--- config.mk ---
export PLATFORM = ihp-sg13g2
export DESIGN_NAME = pipe_scoreboard_flat
export DESIGN_NICKNAME = d
export VERILOG_FILES = /design/src/rtl/pipe_scoreboard_if.sv /design/src/rtl/pipe_scoreboard.sv /design/src/flat_wrapper.sv
export SDC_FILE = /design/constraint.sdc
export NUM_CORES = 1
export LEC_CHECK = 0
export BUFFER_PORTS_ARGS = -buffer_cell sg13g2_buf_2
export CAP_MARGIN = 20
export CORE_MARGIN = 35
export CORE_UTILIZATION = 50
export DETAILED_ROUTE_END_ITERATION = 12
export PLACE_DENSITY = 0.73
export SYNTH_ARGS = -nofsm -noshare
export SYNTH_HDL_FRONTEND = slang
export SYNTH_SLANG_ARGS = --single-unit
--- constraint.sdc ---
create_clock -name clk -period 5.6 [get_ports clk]
set_input_delay 0.56 -clock clk [delete_from_list [all_inputs] [get_ports clk]]
set_output_delay 0.56 -clock clk [all_outputs]
set_load 0.1 [all_outputs]
--- src/rtl/pipe_scoreboard_if.sv ---
// Decode/writeback signal bundle for pipe_scoreboard: decode drives through master,
// the scoreboard consumes it through slave.
interface pipe_scoreboard_if #(
  parameter int unsigned REG_ADDR_W = 5,
  parameter int unsigned LAT_W      = 3,
  parameter int unsigned CNT_W      = 6
);
  logic                  issue_valid;
  logic                  issue_ready;
  logic                  flush;
  logic [REG_ADDR_W-1:0] rs1;
  logic                  rs1_file;
  logic                  rs1_use;
  logic [REG_ADDR_W-1:0] rs2;
  logic                  rs2_file;
  logic                  rs2_use;
  logic [REG_ADDR_W-1:0] rd;
  logic                  rd_file;
  logic                  rd_we;
  logic [LAT_W-1:0]      rd_lat;
  logic                  wb_valid;
  logic [REG_ADDR_W-1:0] wb_rd;
  logic                  wb_file;
  logic                  fwd_a;
  logic                  fwd_b;
  logic                  stall;
  logic [CNT_W-1:0]      pending_count;
  logic                  drained;

  modport master (
    output issue_valid, flush, rs1, rs1_file, rs1_use, rs2, rs2_file, rs2_use,
           rd, rd_file, rd_we, rd_lat, wb_valid, wb_rd, wb_file,
    input  issue_ready, fwd_a, fwd_b, stall, pending_count, drained
  );

  modport slave (
    input  issue_valid, flush, rs1, rs1_file, rs1_use, rs2, rs2_file, rs2_use,
           rd, rd_file, rd_we, rd_lat, wb_valid, wb_rd, wb_file,
    output issue_ready, fwd_a, fwd_b, stall, pending_count, drained
  );
endinterface

--- src/rtl/pipe_scoreboard.sv ---
// Register scoreboard / hazard unit for the variable-latency execute pipeline.
// Define SCOREBOARD_STATS_EN to add saturating stall statistics outputs.
module pipe_scoreboard #(
  parameter int unsigned REG_ADDR_W = 5,
  parameter int unsigned NUM_REGS   = 32,
  parameter int unsigned MAX_LAT    = 4,
  parameter int unsigned LAT_W      = 3,
  parameter int unsigned CNT_W      = 6
) (
  input  logic              clk,
  input  logic              rst,
  pipe_scoreboard_if.slave  sb
`ifdef SCOREBOARD_STATS_EN
  ,
  output logic [31:0]       stat_stall_cycles,
  output logic [15:0]       stat_raw_stalls,
  output logic [15:0]       stat_waw_stalls
`endif
);

  logic [NUM_REGS-1:0] busy_q [2];
  logic [NUM_REGS-1:0] busy_d [2];
  logic [LAT_W-1:0]    rem_q  [2][NUM_REGS];
  logic [LAT_W-1:0]    rem_d  [2][NUM_REGS];
  logic [CNT_W-1:0]    count_q, count_d;
  logic                drained_q;

  logic             wb_hit_a, wb_hit_b, wb_hit_w;
  logic             busy_a, busy_b, busy_w;
  logic             raw_a, raw_b, waw, fire, stall;
  logic [LAT_W-1:0] eff_lat;

  // Int x0 is never set busy, so no extra masking is needed on the lookups.
  assign busy_a   = busy_q[sb.rs1_file][sb.rs1];
  assign busy_b   = busy_q[sb.rs2_file][sb.rs2];
  assign busy_w   = busy_q[sb.rd_file][sb.rd];
  assign wb_hit_a = sb.wb_valid & (sb.wb_file == sb.rs1_file) & (sb.wb_rd == sb.rs1);
  assign wb_hit_b = sb.wb_valid & (sb.wb_file == sb.rs2_file) & (sb.wb_rd == sb.rs2);
  assign wb_hit_w = sb.wb_valid & (sb.wb_file == sb.rd_file) & (sb.wb_rd == sb.rd);

  always_comb begin
    if (sb.rd_lat == '0) begin
      eff_lat = LAT_W'(1);
    end else if (sb.rd_lat > LAT_W'(MAX_LAT)) begin
      eff_lat = LAT_W'(MAX_LAT);
    end else begin
      eff_lat = sb.rd_lat;
    end
  end

  assign raw_a = sb.rs1_use & busy_a & ~wb_hit_a;
  assign raw_b = sb.rs2_use & busy_b & ~wb_hit_b;
  // Block a younger write that could land before an older in-flight one.
  assign waw   = sb.rd_we & busy_w & ~wb_hit_w & (rem_q[sb.rd_file][sb.rd] >= eff_lat);

  assign sb.issue_ready   = ~raw_a & ~raw_b & ~waw;
  assign sb.fwd_a         = sb.rs1_use & busy_a & wb_hit_a;
  assign sb.fwd_b         = sb.rs2_use & busy_b & wb_hit_b;
  assign stall            = sb.issue_valid & ~sb.issue_ready;
  assign sb.stall         = stall;
  assign fire             = sb.issue_valid & sb.issue_ready & ~sb.flush;
  assign sb.pending_count = count_q;
  assign sb.drained       = drained_q;

  always_comb begin
    busy_d  = busy_q;
    rem_d   = rem_q;
    count_d = '0;
    for (int f = 0; f < 2; f++) begin
      for (int r = 0; r < NUM_REGS; r++) begin
        if (busy_q[f][r] && rem_q[f][r] != '0) begin
          rem_d[f][r] = rem_q[f][r] - LAT_W'(1);
        end
        if (busy_q[f][r] && sb.wb_valid && sb.wb_file == f[0] &&
            sb.wb_rd == r[REG_ADDR_W-1:0]) begin
          busy_d[f][r] = 1'b0;
          rem_d[f][r]  = '0;
        end
        // A new issue to the same entry overrides a coincident writeback.
        if (fire && sb.rd_we && sb.rd_file == f[0] && sb.rd == r[REG_ADDR_W-1:0] &&
            !(f == 0 && r == 0)) begin
          busy_d[f][r] = 1'b1;
          rem_d[f][r]  = eff_lat;
        end
        count_d = count_d + CNT_W'(busy_d[f][r]);
      end
    end
  end

  always_ff @(posedge clk or negedge rst) begin
    if (!rst) begin
      for (int f = 0; f < 2; f++) begin
        busy_q[f] <= '0;
        for (int r = 0; r < NUM_REGS; r++) begin
          rem_q[f][r] <= '0;
        end
      end
      count_q   <= '0;
      drained_q <= 1'b1;
    end else begin
      busy_q    <= busy_d;
      rem_q     <= rem_d;
      count_q   <= count_d;
      drained_q <= (count_d == '0);
    end
  end

`ifdef SCOREBOARD_STATS_EN
  logic [31:0] stall_cnt_q;
  logic [15:0] raw_cnt_q, waw_cnt_q;
  logic        raw_any;

  assign raw_any = raw_a | raw_b;

  always_ff @(posedge clk or negedge rst) begin
    if (!rst) begin
      stall_cnt_q <= '0;
      raw_cnt_q   <= '0;
      waw_cnt_q   <= '0;
    end else if (stall) begin
      if (stall_cnt_q != '1) stall_cnt_q <= stall_cnt_q + 32'd1;
      if (raw_any && raw_cnt_q != '1) raw_cnt_q <= raw_cnt_q + 16'd1;
      if (!raw_any && waw && waw_cnt_q != '1) waw_cnt_q <= waw_cnt_q + 16'd1;
    end
  end

  assign stat_stall_cycles = stall_cnt_q;
  assign stat_raw_stalls   = raw_cnt_q;
  assign stat_waw_stalls   = waw_cnt_q;
`endif

endmodule

--- src/flat_wrapper.sv ---
// flat-port wrapper written by rule: the top's interface ports become plain ports
module pipe_scoreboard_flat 
#(
  parameter int unsigned REG_ADDR_W = 5,
  parameter int unsigned NUM_REGS   = 32,
  parameter int unsigned MAX_LAT    = 4,
  parameter int unsigned LAT_W      = 3,
  parameter int unsigned CNT_W      = 6
)
  (clk, rst, sb_issue_valid, sb_flush, sb_rs1, sb_rs1_file, sb_rs1_use, sb_rs2, sb_rs2_file, sb_rs2_use, sb_rd, sb_rd_file, sb_rd_we, sb_rd_lat, sb_wb_valid, sb_wb_rd, sb_wb_file, sb_issue_ready, sb_fwd_a, sb_fwd_b, sb_stall, sb_pending_count, sb_drained);
  pipe_scoreboard_if #(.REG_ADDR_W(REG_ADDR_W), .LAT_W(LAT_W), .CNT_W(CNT_W)) sb_i ();
  input  logic clk;
  input  logic rst;
  input wire logic [$bits(sb_i.issue_valid)-1:0] sb_issue_valid;
  input wire logic [$bits(sb_i.flush)-1:0] sb_flush;
  input wire logic [$bits(sb_i.rs1)-1:0] sb_rs1;
  input wire logic [$bits(sb_i.rs1_file)-1:0] sb_rs1_file;
  input wire logic [$bits(sb_i.rs1_use)-1:0] sb_rs1_use;
  input wire logic [$bits(sb_i.rs2)-1:0] sb_rs2;
  input wire logic [$bits(sb_i.rs2_file)-1:0] sb_rs2_file;
  input wire logic [$bits(sb_i.rs2_use)-1:0] sb_rs2_use;
  input wire logic [$bits(sb_i.rd)-1:0] sb_rd;
  input wire logic [$bits(sb_i.rd_file)-1:0] sb_rd_file;
  input wire logic [$bits(sb_i.rd_we)-1:0] sb_rd_we;
  input wire logic [$bits(sb_i.rd_lat)-1:0] sb_rd_lat;
  input wire logic [$bits(sb_i.wb_valid)-1:0] sb_wb_valid;
  input wire logic [$bits(sb_i.wb_rd)-1:0] sb_wb_rd;
  input wire logic [$bits(sb_i.wb_file)-1:0] sb_wb_file;
  output wire logic [$bits(sb_i.issue_ready)-1:0] sb_issue_ready;
  output wire logic [$bits(sb_i.fwd_a)-1:0] sb_fwd_a;
  output wire logic [$bits(sb_i.fwd_b)-1:0] sb_fwd_b;
  output wire logic [$bits(sb_i.stall)-1:0] sb_stall;
  output wire logic [$bits(sb_i.pending_count)-1:0] sb_pending_count;
  output wire logic [$bits(sb_i.drained)-1:0] sb_drained;
  assign sb_i.issue_valid = sb_issue_valid;
  assign sb_i.flush = sb_flush;
  assign sb_i.rs1 = sb_rs1;
  assign sb_i.rs1_file = sb_rs1_file;
  assign sb_i.rs1_use = sb_rs1_use;
  assign sb_i.rs2 = sb_rs2;
  assign sb_i.rs2_file = sb_rs2_file;
  assign sb_i.rs2_use = sb_rs2_use;
  assign sb_i.rd = sb_rd;
  assign sb_i.rd_file = sb_rd_file;
  assign sb_i.rd_we = sb_rd_we;
  assign sb_i.rd_lat = sb_rd_lat;
  assign sb_i.wb_valid = sb_wb_valid;
  assign sb_i.wb_rd = sb_wb_rd;
  assign sb_i.wb_file = sb_wb_file;
  assign sb_issue_ready = sb_i.issue_ready;
  assign sb_fwd_a = sb_i.fwd_a;
  assign sb_fwd_b = sb_i.fwd_b;
  assign sb_stall = sb_i.stall;
  assign sb_pending_count = sb_i.pending_count;
  assign sb_drained = sb_i.drained;
  pipe_scoreboard #(.REG_ADDR_W(REG_ADDR_W), .NUM_REGS(NUM_REGS), .MAX_LAT(MAX_LAT), .LAT_W(LAT_W), .CNT_W(CNT_W)) u_core (.clk(clk), .rst(rst), .sb(sb_i));
endmodule
# After elaboration in Yosys (flattened, before gate mapping)
# Cells that the tools add are included.
# word_totals
reg_bits	263
latch_bits	0
mem_bits_rw	0
mem_bits_ro	0
word_cells	1101
mem_count	0
# classes
addsub	127
multipliers	0
div_mod_pow	0
order_cmp	9
eq_ne	68
shifts	0
muxes	341
bitwise	34
n_reduce_logical	454
# op_table
cell	count
$mux W3	195
$reduce_bool A3 Y1	127
$add A6 B1 Y6	62
$logic_and A1 B1 Y1	322
$mux W32	9
$mux W96	3
$sub A3 B1 Y3 const B	64
$eq A5 B5 Y1 const B	32
$mux W1	130
$eq A5 B4 Y1 const B	16
$eq A5 B3 Y1 const B	8
$and A1 B1 Y1	20
$eq A5 B2 Y1 const B	4
$lt A5 B6 Y1 const B	3
$bmux W1 S5	3
$bmux W3 S5	1
$eq A5 B5 Y1	3
$eq A5 B1 Y1 const B	2
$logic_not A5 Y1	2
$not A1 Y1	10
$ge A2 B2 Y1 const B	3
$ge A6 B6 Y1 const B	1
$logic_not A6 Y1	1
$not A1 Y2	3
7 further kinds	9

# Longest topological paths before layout
# Gate-level depths: netlist of the first run.
# depth
depth_word	81
ltp_mapped	37
ltp_nobuf	26

# Least setup slack after synthesis of the first run
# No wires, ideal clock.
# synth_timing
path_type	in2reg
from	in sb_rd[0]
to	reg u_core.drained_q, in the netlist u_core.sb.drained
arrival_ns	4.577
t_required_ns	5.476
path_slack_ns	0.899
cell_stages	32
n_path_buf	10
path_cell_list	buf_8 -> buf_16 -> buf_8 -> buf_4 -> mux4_1 -> mux4_1 -> mux4_1 -> buf_4 -> a221oi_1 -> buf_2 -> buf_8 -> and2_1 -> buf_2 -> buf_8 -> mux2_1 -> xnor2_1 -> xnor2_1 -> xnor2_1 -> xnor2_1 -> xnor2_1 -> xnor2_1 -> o21ai_1 -> xor2_1 -> xnor2_1 -> xor2_1 -> o21ai_1 -> a221oi_1 -> buf_2 -> or2_2 -> a221oi_1 -> xnor2_1 -> or4_1
# synth_via
elab_chain_len	78
# synth_lines
element	line	text
start, declared	flat_wrapper.sv:22	input wire logic [$bits(sb_i.rd)-1:0] sb_rd;
$not A5 Y6 (not written as such)	pipe_scoreboard.sv:54	assign waw = sb.rd_we & busy_w & ~wb_hit_w & (rem_q[sb.rd_file][sb.rd] >= eff_lat);
$bmux W3 S5	pipe_scoreboard.sv:54	
$mux W3 (not written as such) (2 in a row)	pipe_scoreboard.sv:54	
$ge A3 B3 Y1	pipe_scoreboard.sv:54	
$and A1 B1 Y1 *	pipe_scoreboard.sv:54	
$not A1 Y1 *	pipe_scoreboard.sv:56	assign sb.issue_ready = ~raw_a & ~raw_b & ~waw;
$and A1 B1 Y1 *	pipe_scoreboard.sv:56	
named net sb_issue_ready	flat_wrapper.sv:29	output wire logic [$bits(sb_i.issue_ready)-1:0] sb_issue_ready;
$and A1 B1 Y1 * (2 in a row)	pipe_scoreboard.sv:61	assign fire = sb.issue_valid & sb.issue_ready & ~sb.flush;
$logic_and A1 B1 Y1 *	n/a	
$logic_and A1 B1 Y1 (2 in a row)	pipe_scoreboard.sv:80	if (fire && sb.rd_we && sb.rd_file == f[0] && sb.rd == r[REG_ADDR_W-1:0] &&
$mux W1	pipe_scoreboard.sv:80	
$add A1 B1 Y2	pipe_scoreboard.sv:85	count_d = count_d + CNT_W'(busy_d[f][r]);
$add A6 B1 Y6 (61 in a row)	pipe_scoreboard.sv:85	
$add A6 B1 Y6 *	pipe_scoreboard.sv:85	
named net u_core.count_d[4]	pipe_scoreboard.sv:25	logic [CNT_W-1:0] count_q, count_d;
$logic_not A6 Y1 *	pipe_scoreboard.sv:104	drained_q <= (count_d == '0);
end signal, assigned	pipe_scoreboard.sv:104	
end, declared	pipe_scoreboard.sv:26	logic drained_q;
# The timed path passes the listed nets; every way through them passes the cells marked *. The select of a mux whose other input is x is not followed.
# A chain may end at the register's enable or synchronous reset.

# Worst setup path in the final report of the first run
# layout_timing
from	in sb_rd[0]
to	reg u_core.drained_q, in the netlist u_core.sb.drained
# layout_via
elab_chain_len	78
# layout_lines
element	line
$not A5 Y6 (not written as such)	pipe_scoreboard.sv:54
$bmux W3 S5	pipe_scoreboard.sv:54
$mux W3 (not written as such) (2 in a row)	pipe_scoreboard.sv:54
$ge A3 B3 Y1	pipe_scoreboard.sv:54
$and A1 B1 Y1	pipe_scoreboard.sv:54
$not A1 Y1	pipe_scoreboard.sv:56
$and A1 B1 Y1	pipe_scoreboard.sv:56
$and A1 B1 Y1 (2 in a row)	pipe_scoreboard.sv:61
$logic_and A1 B1 Y1	n/a
$logic_and A1 B1 Y1 (2 in a row)	pipe_scoreboard.sv:80
$mux W1	pipe_scoreboard.sv:80
$add A1 B1 Y2	pipe_scoreboard.sv:85
$add A6 B1 Y6 (61 in a row)	pipe_scoreboard.sv:85
$add A6 B1 Y6 *	pipe_scoreboard.sv:85
named net u_core.count_d[4]	pipe_scoreboard.sv:25
$logic_not A6 Y1 *	pipe_scoreboard.sv:104
# Marked as above.

==> impl_metrics.json, run 1 <==
{
  "viasPerCell": 7.796,
  "combinationalPowerShare_pct": 33.8,
  "clock_path_buffers": 3,
  "numPortBuffers": 45,
  "setup_viol": 0,
  "dieWidth_um": 359.7,
  "grt_pass1_wl_mm": 170.6,
  "max_freq_mhz": 185.5,
  "wirelength_mm": 118.8,
  "critPathMaxFanout": 7,
  "cts_inserted_buffers": 42,
  "synth_cells": 3110,
  "htree_levels": 3,
  "clockPowerShare_pct": 24.7,
  "ys_ff_latch": 263,
  "slew_headroom_pct": 77.67,
  "cts_tree": "done",
  "worstPathArrival_ps": 5540,
  "slowest_stage": "xnor2_1",
  "antenna_found_initial": 0,
  "synth_nets": 3145,
  "fin_setup_tns_ps": 0,
  "taps": 0,
  "synth_most_common_cell": "o21ai_1",
  "power.leakage_nw": 2681,
  "synth_area_um2": 41970,
  "grt_usage_pct": 11.57,
  "nets": 3110,
  "crit_type": "input port to register",
  "grt_max_degree": 9,
  "synthFlopType": "dfrbpq_1",
  "drt-wirelength-per-cell_um": 38.55,
  "synth_top_area_share_pct": 30.70,
  "post-route-period-util_pct": 96.25,
  "vdd_drop_max_v": 0.005817,
  "holdWs_ps": 307.5,
  "drv_slew": 0,
  "drive_gt1_share_pct": 5.193,
  "wirelength_metal2_mm": 49.37,
  "dr_wl_metal3_mm": 53.79,
  "crit_required_ps": 5750,
  "grt_pass1_vias": 21615,
  "clkTransAtPathRegs_ps": 20,
  "crit_top_cell": "xnor2_1",
  "worstMarginPinSlew_ps": 559.8,
  "status": "finished clean",
  "synth.top_cells.by_area": "dfrbpq_1 (31%), o21ai_1 (8.2%), mux4_1 (7.4%), nor2_1 (6.0%), nand2_1 (5.5%)",
  "route.metal4.wl_mm": 14.09,
  "vias": 24020,
  "postCtsHoldBufs": 0,
  "gp_congestion": 0.6087,
  "hold_path.class": "register to register",
  "switching_share_pct": 30.87,
  "min_period_ps": 5390,
  "yosysUniqueCellTypes": 38,
  "core_area_um2": 82060,
  "fin_area_um2": 43010,
  "yosys-top-cells-count": "o21ai_1 (379), nor2_1 (349), nand2_1 (316)",
  "yosys.area.top_type": "dfrbpq_1",
  "firstDrtPassIters": 5,
  "die-area_um2": 129400,
  "seqPwrFrac_pct": 41.5,
  "initial_core_util_pct": 51.14,
  "max-cap-violations": 0,
  "diodes": 0,
  "cts_num_sinks": 263,
  "die_h_um": 359.7,
  "rsz0062_at_grt": "false",
  "drt_iter0_markers": 2317,
  "synth_area_per_cell_um2": 13.49,
  "multi_input_area_um2": 24450,
  "dpl-instance-area_um2": 40560,
  "dpl.hpwl_mm": 95.04,
  "clock_latency_ps": 290,
  "cts_root_buffer": "buf_16",
  "critPathMaxStageDelay_ps": 280,
  "ys_warn_count": 1,
  "ant_nets": 0,
  "drv_fanout": 0,
  "start_kind": "input port",
  "final_hold_viol_count": 0,
  "cp-end-kind": "register",
  "fin_skew_ps": 16.17,
  "ff_latch_area_um2": 12880,
  "area_delta_synth_final_pct": 2.490,
  "p_per_area_nw_per_um2": 180.3,
  "switchingPower_mw": 2.394,
  "rows": 75,
  "grt_overflow": 0,
  "ios": 46,
  "internal-power_mw": 5.357,
  "ys_seq_area_share_pct": 30.70,
  "nFillCells": 4594,
  "post-route-drc-count": 0
}
-- logic make-up after synthesis --
kind of cell              after synthesis  synth area share, %
DFF                                   263                30.70
buffers and inverters                 546                11.07
and+or+nand+nor                      1215                23.97
xor gates and xnor gates              121                4.186
muxes                                 175                11.47
AOI/OAI and AO/OA                     790                18.61
-- critical path: cells and delay by family --
family	cells	cell delay, ps
AO/OA/AOI/OAI	10	1390
AND/OR/NAND/NOR	5	750
buffers and inverters	8	1190
multiplexers	2	330
XOR/XNOR	8	1320
-- metrics by stage --
stage	worst slack [ps]	power [mW]	std cells	utilization, %
floorplan	899.3	5.158	3110	-
global placement	3.855	5.603	3010	49.43
detailed placement	-140.0	5.684	3010	49.43
CTS	153.7	7.599	3060	52.15
global route	5.308	8.065	3081	52.42
finish	209.9	7.753	3081	52.42
-- placed cells by master (no fill, tap or decap), types with 2 or more instances in the layout --
master	n
nand4_1	26
nor2_1	349
nand3b_1	11
a21o_1	49
inv_2	5
a221oi_1	41
and4_1	4
or3_1	9
buf_1	258
nand2_2	2
mux4_1	82
xnor2_1	95
a22oi_1	89
and3_1	10
buf_16	49
or2_1	39
dfrbpq_1	263
inv_1	120
buf_4	12
nor4_1	8
and2_1	61
nand3_1	145
xor2_1	26
a21oi_1	217
nand2b_1	90
or4_1	6
buf_2	69
nand2_1	316
a21oi_2	14
o21ai_1	379
buf_8	4
nor2b_1	66
mux2_1	93
nor3_1	69
-- layout make-up --
| class | count | share of cell area (%) |
|---|---|---|
| Clock buffer | 49 | 5.168 |
| Sequential cell | 263 | 29.96 |
| Clock inverter | 1 | 0.01266 |
| Timing Repair Buffer | 343 | 6.433 |
| Inverter | 124 | 1.590 |
| Multi-Input combinational cell | 2301 | 56.84 |
-- flip-flops by register name (all words and copies together), names as in the netlist --
signal and flops:
u_core.sb.drained 1, u_core.busy_q 64, u_core.sb.pending_count 6, u_core.rem_q 192
-- per-layer routing --
metal / GRT usage [%] / up-vias / share of wire, %
Metal4: 1.953 / 144 / 12
Metal1: - / 10798 / -
Metal3: 19.00 / 1820 / 45
Metal5: 0.2516 / - / 1.3
Metal2: 25.86 / 11258 / 42
-- power by group through the flow --
| stage | sequential (mW) | clock, mW | combinational, mW |
|---|---|---|---|
| after global placement | 3.21 | 0 | 2.39 |
| after global routing | 3.24 | 1.98 | 2.84 |
| after detailed placement | 3.23 | 0 | 2.46 |
| after CTS | 3.21 | 1.91 | 2.49 |
| final | 3.22 | 1.92 | 2.62 |
| after floorplan | 3.11 | 0 | 2.05 |
-- final timing paths --
check                                             start                       endpoint  slack, ps  cells after the start
hold reg to reg            u_core.rem_q[95]$_DFFE_PN0P_   u_core.rem_q[95]$_DFFE_PN0P_        310                      2
setup / recovery                               sb_rd[0]    u_core.sb.drained$_DFF_PN1_        210                     33
min in group asynchronous                           rst  u_core.rem_q[120]$_DFFE_PN0P_        730                      2
hold / removal             u_core.rem_q[95]$_DFFE_PN0P_   u_core.rem_q[95]$_DFFE_PN0P_        310                      2
max in group asynchronous                           rst   u_core.rem_q[58]$_DFFE_PN0P_       3430                      7
setup reg to reg            u_core.busy_q[39]$_DFF_PN0_    u_core.sb.drained$_DFF_PN1_        550                     30
-- repair_timing --
item | CTS | global route
gates resized for setup | 0 | 7
endpoints found under the setup margin | 0 | 3
setup buffers | 0 | 21
(Power assumes the default switching activity.)
==> inputs of run 2 (changes only) <==
- clock period: 5.6 -> 5.85 ns (I/O delays scaled with it)
==> run 2 against run 1 <==
  * Sequential share of layout area rose by 0.24 points
  * Routed wire length fell by 0.12%
  * Design area fell by 0.79%
  * Sequential power fell by 4%
  * Clock skew fell by 4.9 ps
  * Total power fell by 5.4%
  * Die area did not move
  * Largest power group unchanged
==> impl_metrics.json, run 2 (synthesis gave the netlist of run 1 again) <==
{
  "crit_end": "u_core.sb.drained$_DFF_PN1_",
  "nets": 3076,
  "cts_tree": "done",
  "grt_overflow": 0,
  "htree_levels": 3,
  "final_common_cell": "o21ai_1",
  "initial_core_util_pct": 51.14,
  "dpl.hpwl_mm": 95.83,
  "cts_inserted_buffers": 42,
  "wirelength_mm": 118.6,
  "clock_latency_ps": 280,
  "drv_fanout": 0,
  "area_delta_synth_final_pct": 1.682,
  "crit_type": "input port to register",
  "drt_iter0_markers": 2397,
  "drive_gt1_share_pct": 4.792,
  "r2r.worst_path.cells": 28,
  "most-common-layout-cells": "o21ai_1 (379), nor2_1 (349), nand2_1 (316), dfrbpq_1 (263), buf_1 (237)",
  "grt_usage_pct": 11.57,
  "drt-wirelength-per-cell_um": 38.93,
  "gp_congestion": 0.6218,
  "r2r-end": "u_core.sb.drained$_DFF_PN1_",
  "max_freq_mhz": 176.4,
  "grt_max_degree": 9,
  "dp_cells": 2984,
  "wirelength_metal2_mm": 47.99,
  "p_per_area_nw_per_um2": 171.8,
  "taps": 0,
  "status": "finished clean",
  "start_kind": "input port",
  "vdd_drop_max_v": 0.01424,
  "cts_root_buffer": "buf_16",
  "numPortBuffers": 45,
  "route.metal4.wl_mm": 13.97,
  "rows": 75,
  "antenna_found_initial": 0,
  "vias": 23918,
  "core_area_um2": 82060,
  "viasPerCell": 7.850,
  "min_period_ps": 5668,
  "slew_headroom_pct": 74.01,
  "fin_skew_ps": 11.26,
  "final_hold_viol_count": 0,
  "regMostFlops": "u_core.rem_q",
  "worstPathArrival_ps": 5830,
  "holdWs_ps": 313.9,
  "critPathMaxStageDelay_ps": 330,
  "diodes": 0,
  "dieWidth_um": 359.7,
  "power.leakage_nw": 2690,
  "clock_path_buffers": 3,
  "grt_pass1_vias": 21836,
  "cp-end-kind": "register",
  "firstDrtPassIters": 5,
  "crit_required_ps": 6010,
  "post-route-drc-count": 0,
  "final_util_pct": 52.00,
  "setup_viol": 0,
  "post-route-period-util_pct": 96.89,
  "clkTransAtPathRegs_ps": 20,
  "hold_path.class": "register to register",
  "crit_start": "sb_rd[0]",
  "dr_wl_metal3_mm": 53.84,
  "r2r_setup_slack_ps": 500,
  "final_cells": 3047,
  "drv_slew": 0,
  "max-cap-violations": 0,
  "slowest_stage": "buf_1",
  "largest_register_ffs": 192,
  "ios": 46,
  "critPathMaxFanout": 8,
  "die-area_um2": 129400,
  "p_total_mw": 7.332,
  "crit_top_cell": "xnor2_1",
  "ant_nets": 0,
  "worstMarginPinSlew_ps": 651.6,
  "die_h_um": 359.7,
  "grt_pass1_wl_mm": 170.5,
  "worstReg2RegStart": "u_core.busy_q[48]$_DFF_PN0_",
  "fin_setup_tns_ps": 0,
  "cts_num_sinks": 263
}
==> run 2: layout make-up <==
class,count,area (µm²)
fillers,4660,39390
flip-flops and latches,263,12880
multi-input cells,2301,24440
clock buffers,49,2223
clock inverters,1,5.443
inverters,124,684.0
repair buffers,309,2439
==> run 2: repair_timing <==
item | CTS | global route
gates resized for setup | 0 | 3
hold buffers | 0 | 0
setup buffers | 0 | 13
endpoints found under the setup margin | 0 | 4
==> run 2: power breakdown <==
group	internal (mW)	switching (mW)
clock network	1.22	0.608
registers	2.85	0.239
logic	0.988	1.42
==> run 2: how the worst min path moves through the flow <==
stage                                              from                       endpoint  slack [ps]  depth (start not counted)
after floorplan           u_core.rem_q[191]$_DFFE_PN0P_  u_core.rem_q[191]$_DFFE_PN0P_         280                          1
after global routing      u_core.rem_q[185]$_DFFE_PN0P_  u_core.rem_q[185]$_DFFE_PN0P_         330                          2
after detailed placement  u_core.rem_q[134]$_DFFE_PN0P_  u_core.rem_q[134]$_DFFE_PN0P_         300                          2
final                     u_core.rem_q[161]$_DFFE_PN0P_  u_core.rem_q[161]$_DFFE_PN0P_         310                          2
after CTS                 u_core.rem_q[134]$_DFFE_PN0P_  u_core.rem_q[134]$_DFFE_PN0P_         310                          2
after global placement    u_core.rem_q[116]$_DFFE_PN0P_  u_core.rem_q[116]$_DFFE_PN0P_         290                          2
==> run 2: critical path, delay by kind of cell <==
| kind | cells | cell delay (ps) |
|---|---|---|
| multiplexers | 2 | 320 |
| AND/OR/NAND/NOR | 7 | 1050 |
| XOR/XNOR | 6 | 1030 |
| buffers and inverters | 8 | 1590 |
| AO/OA/AOI/OAI | 9 | 1220 |
==> run 2: per-layer routing <==
| metal | up-vias | share of wire [%] | global-route usage (%) |
|---|---|---|---|
| Metal1 | 10706 | - | - |
| Metal2 | 11161 | 40 | 25.23 |
| Metal3 | 1855 | 45 | 19.18 |
| Metal4 | 196 | 12 | 1.882 |
| Metal5 | - | 2.4 | 0.6514 |
==> run 2: per-stage QoR <==
stage                     worst slack [ps]  area, µm²
after floorplan                       1124      41970
after global placement              -11.68      40330
after detailed placement            -106.1      40330
after CTS                            175.6      42560
after global routing                -85.12      42670
final                                181.7      42670
==> inputs of run 3 (changes only) <==
- CAP_MARGIN: 20 -> 0
- GPL_TIMING_DRIVEN: unset -> 0
==> run 3 against run 2 <==
  * Clock-buffer cell count stayed put
  * Cell count is 11% higher
  * Non-clock buffer count is 342 higher
==> impl_metrics.json, run 3 (synthesis gave the netlist of run 1 again) <==
{
  "power.leakage_nw": 2509,
  "cp-end-kind": "register",
  "drive_gt1_share_pct": 8.233,
  "critPathMaxFanout": 8,
  "hold_end": "u_core.rem_q[23]$_DFFE_PN0P_",
  "ios": 46,
  "worstMarginPinSlew_ps": 544.2,
  "status": "finished clean",
  "dieWidth_um": 359.7,
  "core_area_um2": 82060,
  "largest_register_ffs": 192,
  "r2r_setup_slack_ps": 500,
  "gp_congestion": 0.6282,
  "fin_skew_ps": 9.829,
  "drt-wirelength-per-cell_um": 42.89,
  "dpl.hpwl_mm": 116.3,
  "regMostFlops": "u_core.rem_q",
  "grt_pass1_vias": 23462,
  "diodes": 0,
  "die-area_um2": 129400,
  "grt_usage_pct": 14.20,
  "slowest_stage": "buf_1",
  "clkTransAtPathRegs_ps": 30,
  "holdCritStartpoint": "u_core.rem_q[23]$_DFFE_PN0P_",
  "r2r.worst_path.cells": 34,
  "max-cap-violations": 0,
  "critPathMaxStageDelay_ps": 290,
  "most-common-layout-cells": "buf_1 (459), o21ai_1 (379), nor2_1 (346), nand2_1 (316), dfrbpq_1 (263)",
  "holdWs_ps": 313.7,
  "worstPathArrival_ps": 5950,
  "numPortBuffers": 22,
  "min_path_cells": 2,
  "postCtsHoldBufs": 0,
  "crit_type": "input port to register",
  "initial_core_util_pct": 51.14,
  "firstDrtPassIters": 5,
  "final_hold_viol_count": 0,
  "crit_top_cell": "xnor2_1",
  "area_delta_synth_final_pct": 10.36,
  "p_per_area_nw_per_um2": 169.2,
  "cts_inserted_buffers": 42,
  "grt_overflow": 0,
  "drt_iter0_markers": 3195,
  "clock_latency_ps": 280,
  "nets": 3418,
  "vdd_drop_max_v": 0.007299,
  "cts_tree": "done",
  "final_util_pct": 56.44,
  "setup_viol": 0,
  "grt_max_degree": 9,
  "taps": 0,
  "slew_headroom_pct": 78.30,
  "drv_fanout": 0,
  "drv_slew": 0,
  "vias": 26244,
  "die_h_um": 359.7,
  "cts_num_sinks": 263,
  "hold_path.class": "register to register",
  "antenna_found_initial": 0,
  "r2r-end": "u_core.sb.drained$_DFF_PN1_",
  "viasPerCell": 7.744,
  "final_common_cell": "buf_1",
  "max_freq_mhz": 172.6,
  "cts_root_buffer": "buf_16",
  "crit_required_ps": 6010,
  "rows": 75,
  "post-route-period-util_pct": 99.02,
  "ant_nets": 0,
  "clock_path_buffers": 3,
  "worstReg2RegStart": "u_core.busy_q[24]$_DFF_PN0_",
  "htree_levels": 3,
  "grt_pass1_wl_mm": 200.4,
  "min_period_ps": 5793,
  "post-route-drc-count": 0,
  "wirelength_mm": 145.4,
  "start_kind": "input port"
}
-- run 3: cell count changes in the layout (fill, tap and decap cells not counted), moves of 3 or more --
cell	delta
buf_1	+222
buf_2	+55
a21oi_1	-4
nor2_2	+3
nor3_1	-3
nor3_2	+3
buf_16	+6
a21oi_2	+4
nor2_1	-3
buf_4	+22
buf_8	+37
-- run 3: cell type report --
type                    instances  area [µm²]
fillers                      4495       35740
multi-input cells            2301       24500
flip-flops and latches        263       12880
plain buffers                 421        4001
clock buffers                  49        2223
repair buffers                230        2012
inverters                     124       685.8
clock inverters                 1       5.443
-- run 3: how the worst max path moves through the flow --
stage | startpoint | endpoint | slack, ps | cells after the start
after floorplan | sb_rd[0] | u_core.sb.drained$_DFF_PN1_ | 1120 | 32
after global placement | sb_rd[1] | u_core.sb.drained$_DFF_PN1_ | 60 | 30
after detailed placement | sb_rd[1] | u_core.sb.drained$_DFF_PN1_ | -2220 | 39
after CTS | sb_rd[1] | u_core.sb.drained$_DFF_PN1_ | 5 | 38
after global routing | sb_rd[1] | u_core.sb.drained$_DFF_PN1_ | -50 | 39
final | sb_rs1[0] | u_core.sb.drained$_DFF_PN1_ | 60 | 36
-- run 3: timing repair --
| item | in CTS | in global routing |
|---|---|---|
| endpoints found under the setup margin | 53 | 6 |
| pin swaps | 12 | 30 |
| setup buffers | 16 | 20 |
| resized for setup | 52 | 33 |
| endpoints found under the hold margin | 0 | 0 |
-- run 3: power by group --
group | total (mW) | internal (mW) | switching [mW]
clock | 1.86 | 1.22 | 0.639
combinational | 3.03 | 1.28 | 1.75
sequential | 2.95 | 2.85 | 0.0978
-- run 3: per-stage QoR --
| step | area [µm²] | instances | total power [mW] | setup WS (ps) | TNS (ps) |
|---|---|---|---|---|---|
| final | 46310 | 3389 | 7.835 | 57.38 | 0 |
| after global routing | 46310 | 3389 | 8.107 | -52.57 | -52.57 |
| after CTS | 45990 | 3370 | 7.578 | 4.617 | 0 |
| after detailed placement | 43410 | 3304 | 5.582 | -2224 | -50800 |
| after global placement | 42160 | 3132 | 5.467 | 64.53 | 0 |
| after floorplan | 41970 | 3110 | 4.937 | 1124 | 0 |
-- run 3: worst max-delay path, delay by kind of cell --
kind / cells / cell delay (ps)
AO/OA/AOI/OAI: 9 / 1280
AND/OR/NAND/NOR: 4 / 620
buffers and inverters: 12 / 1670
XOR/XNOR: 10 / 1500
multiplexers: 1 / 280
-- run 3: layer usage --
metal / wire length [µm] / vias to the layer above / track usage [%]
Metal1: - / 11422 / -
Metal4: 24580 / 297 / 5.058
Metal3: 63140 / 2519 / 22.60
Metal5: 4632 / - / 1.162
Metal2: 53020 / 12006 / 28.95
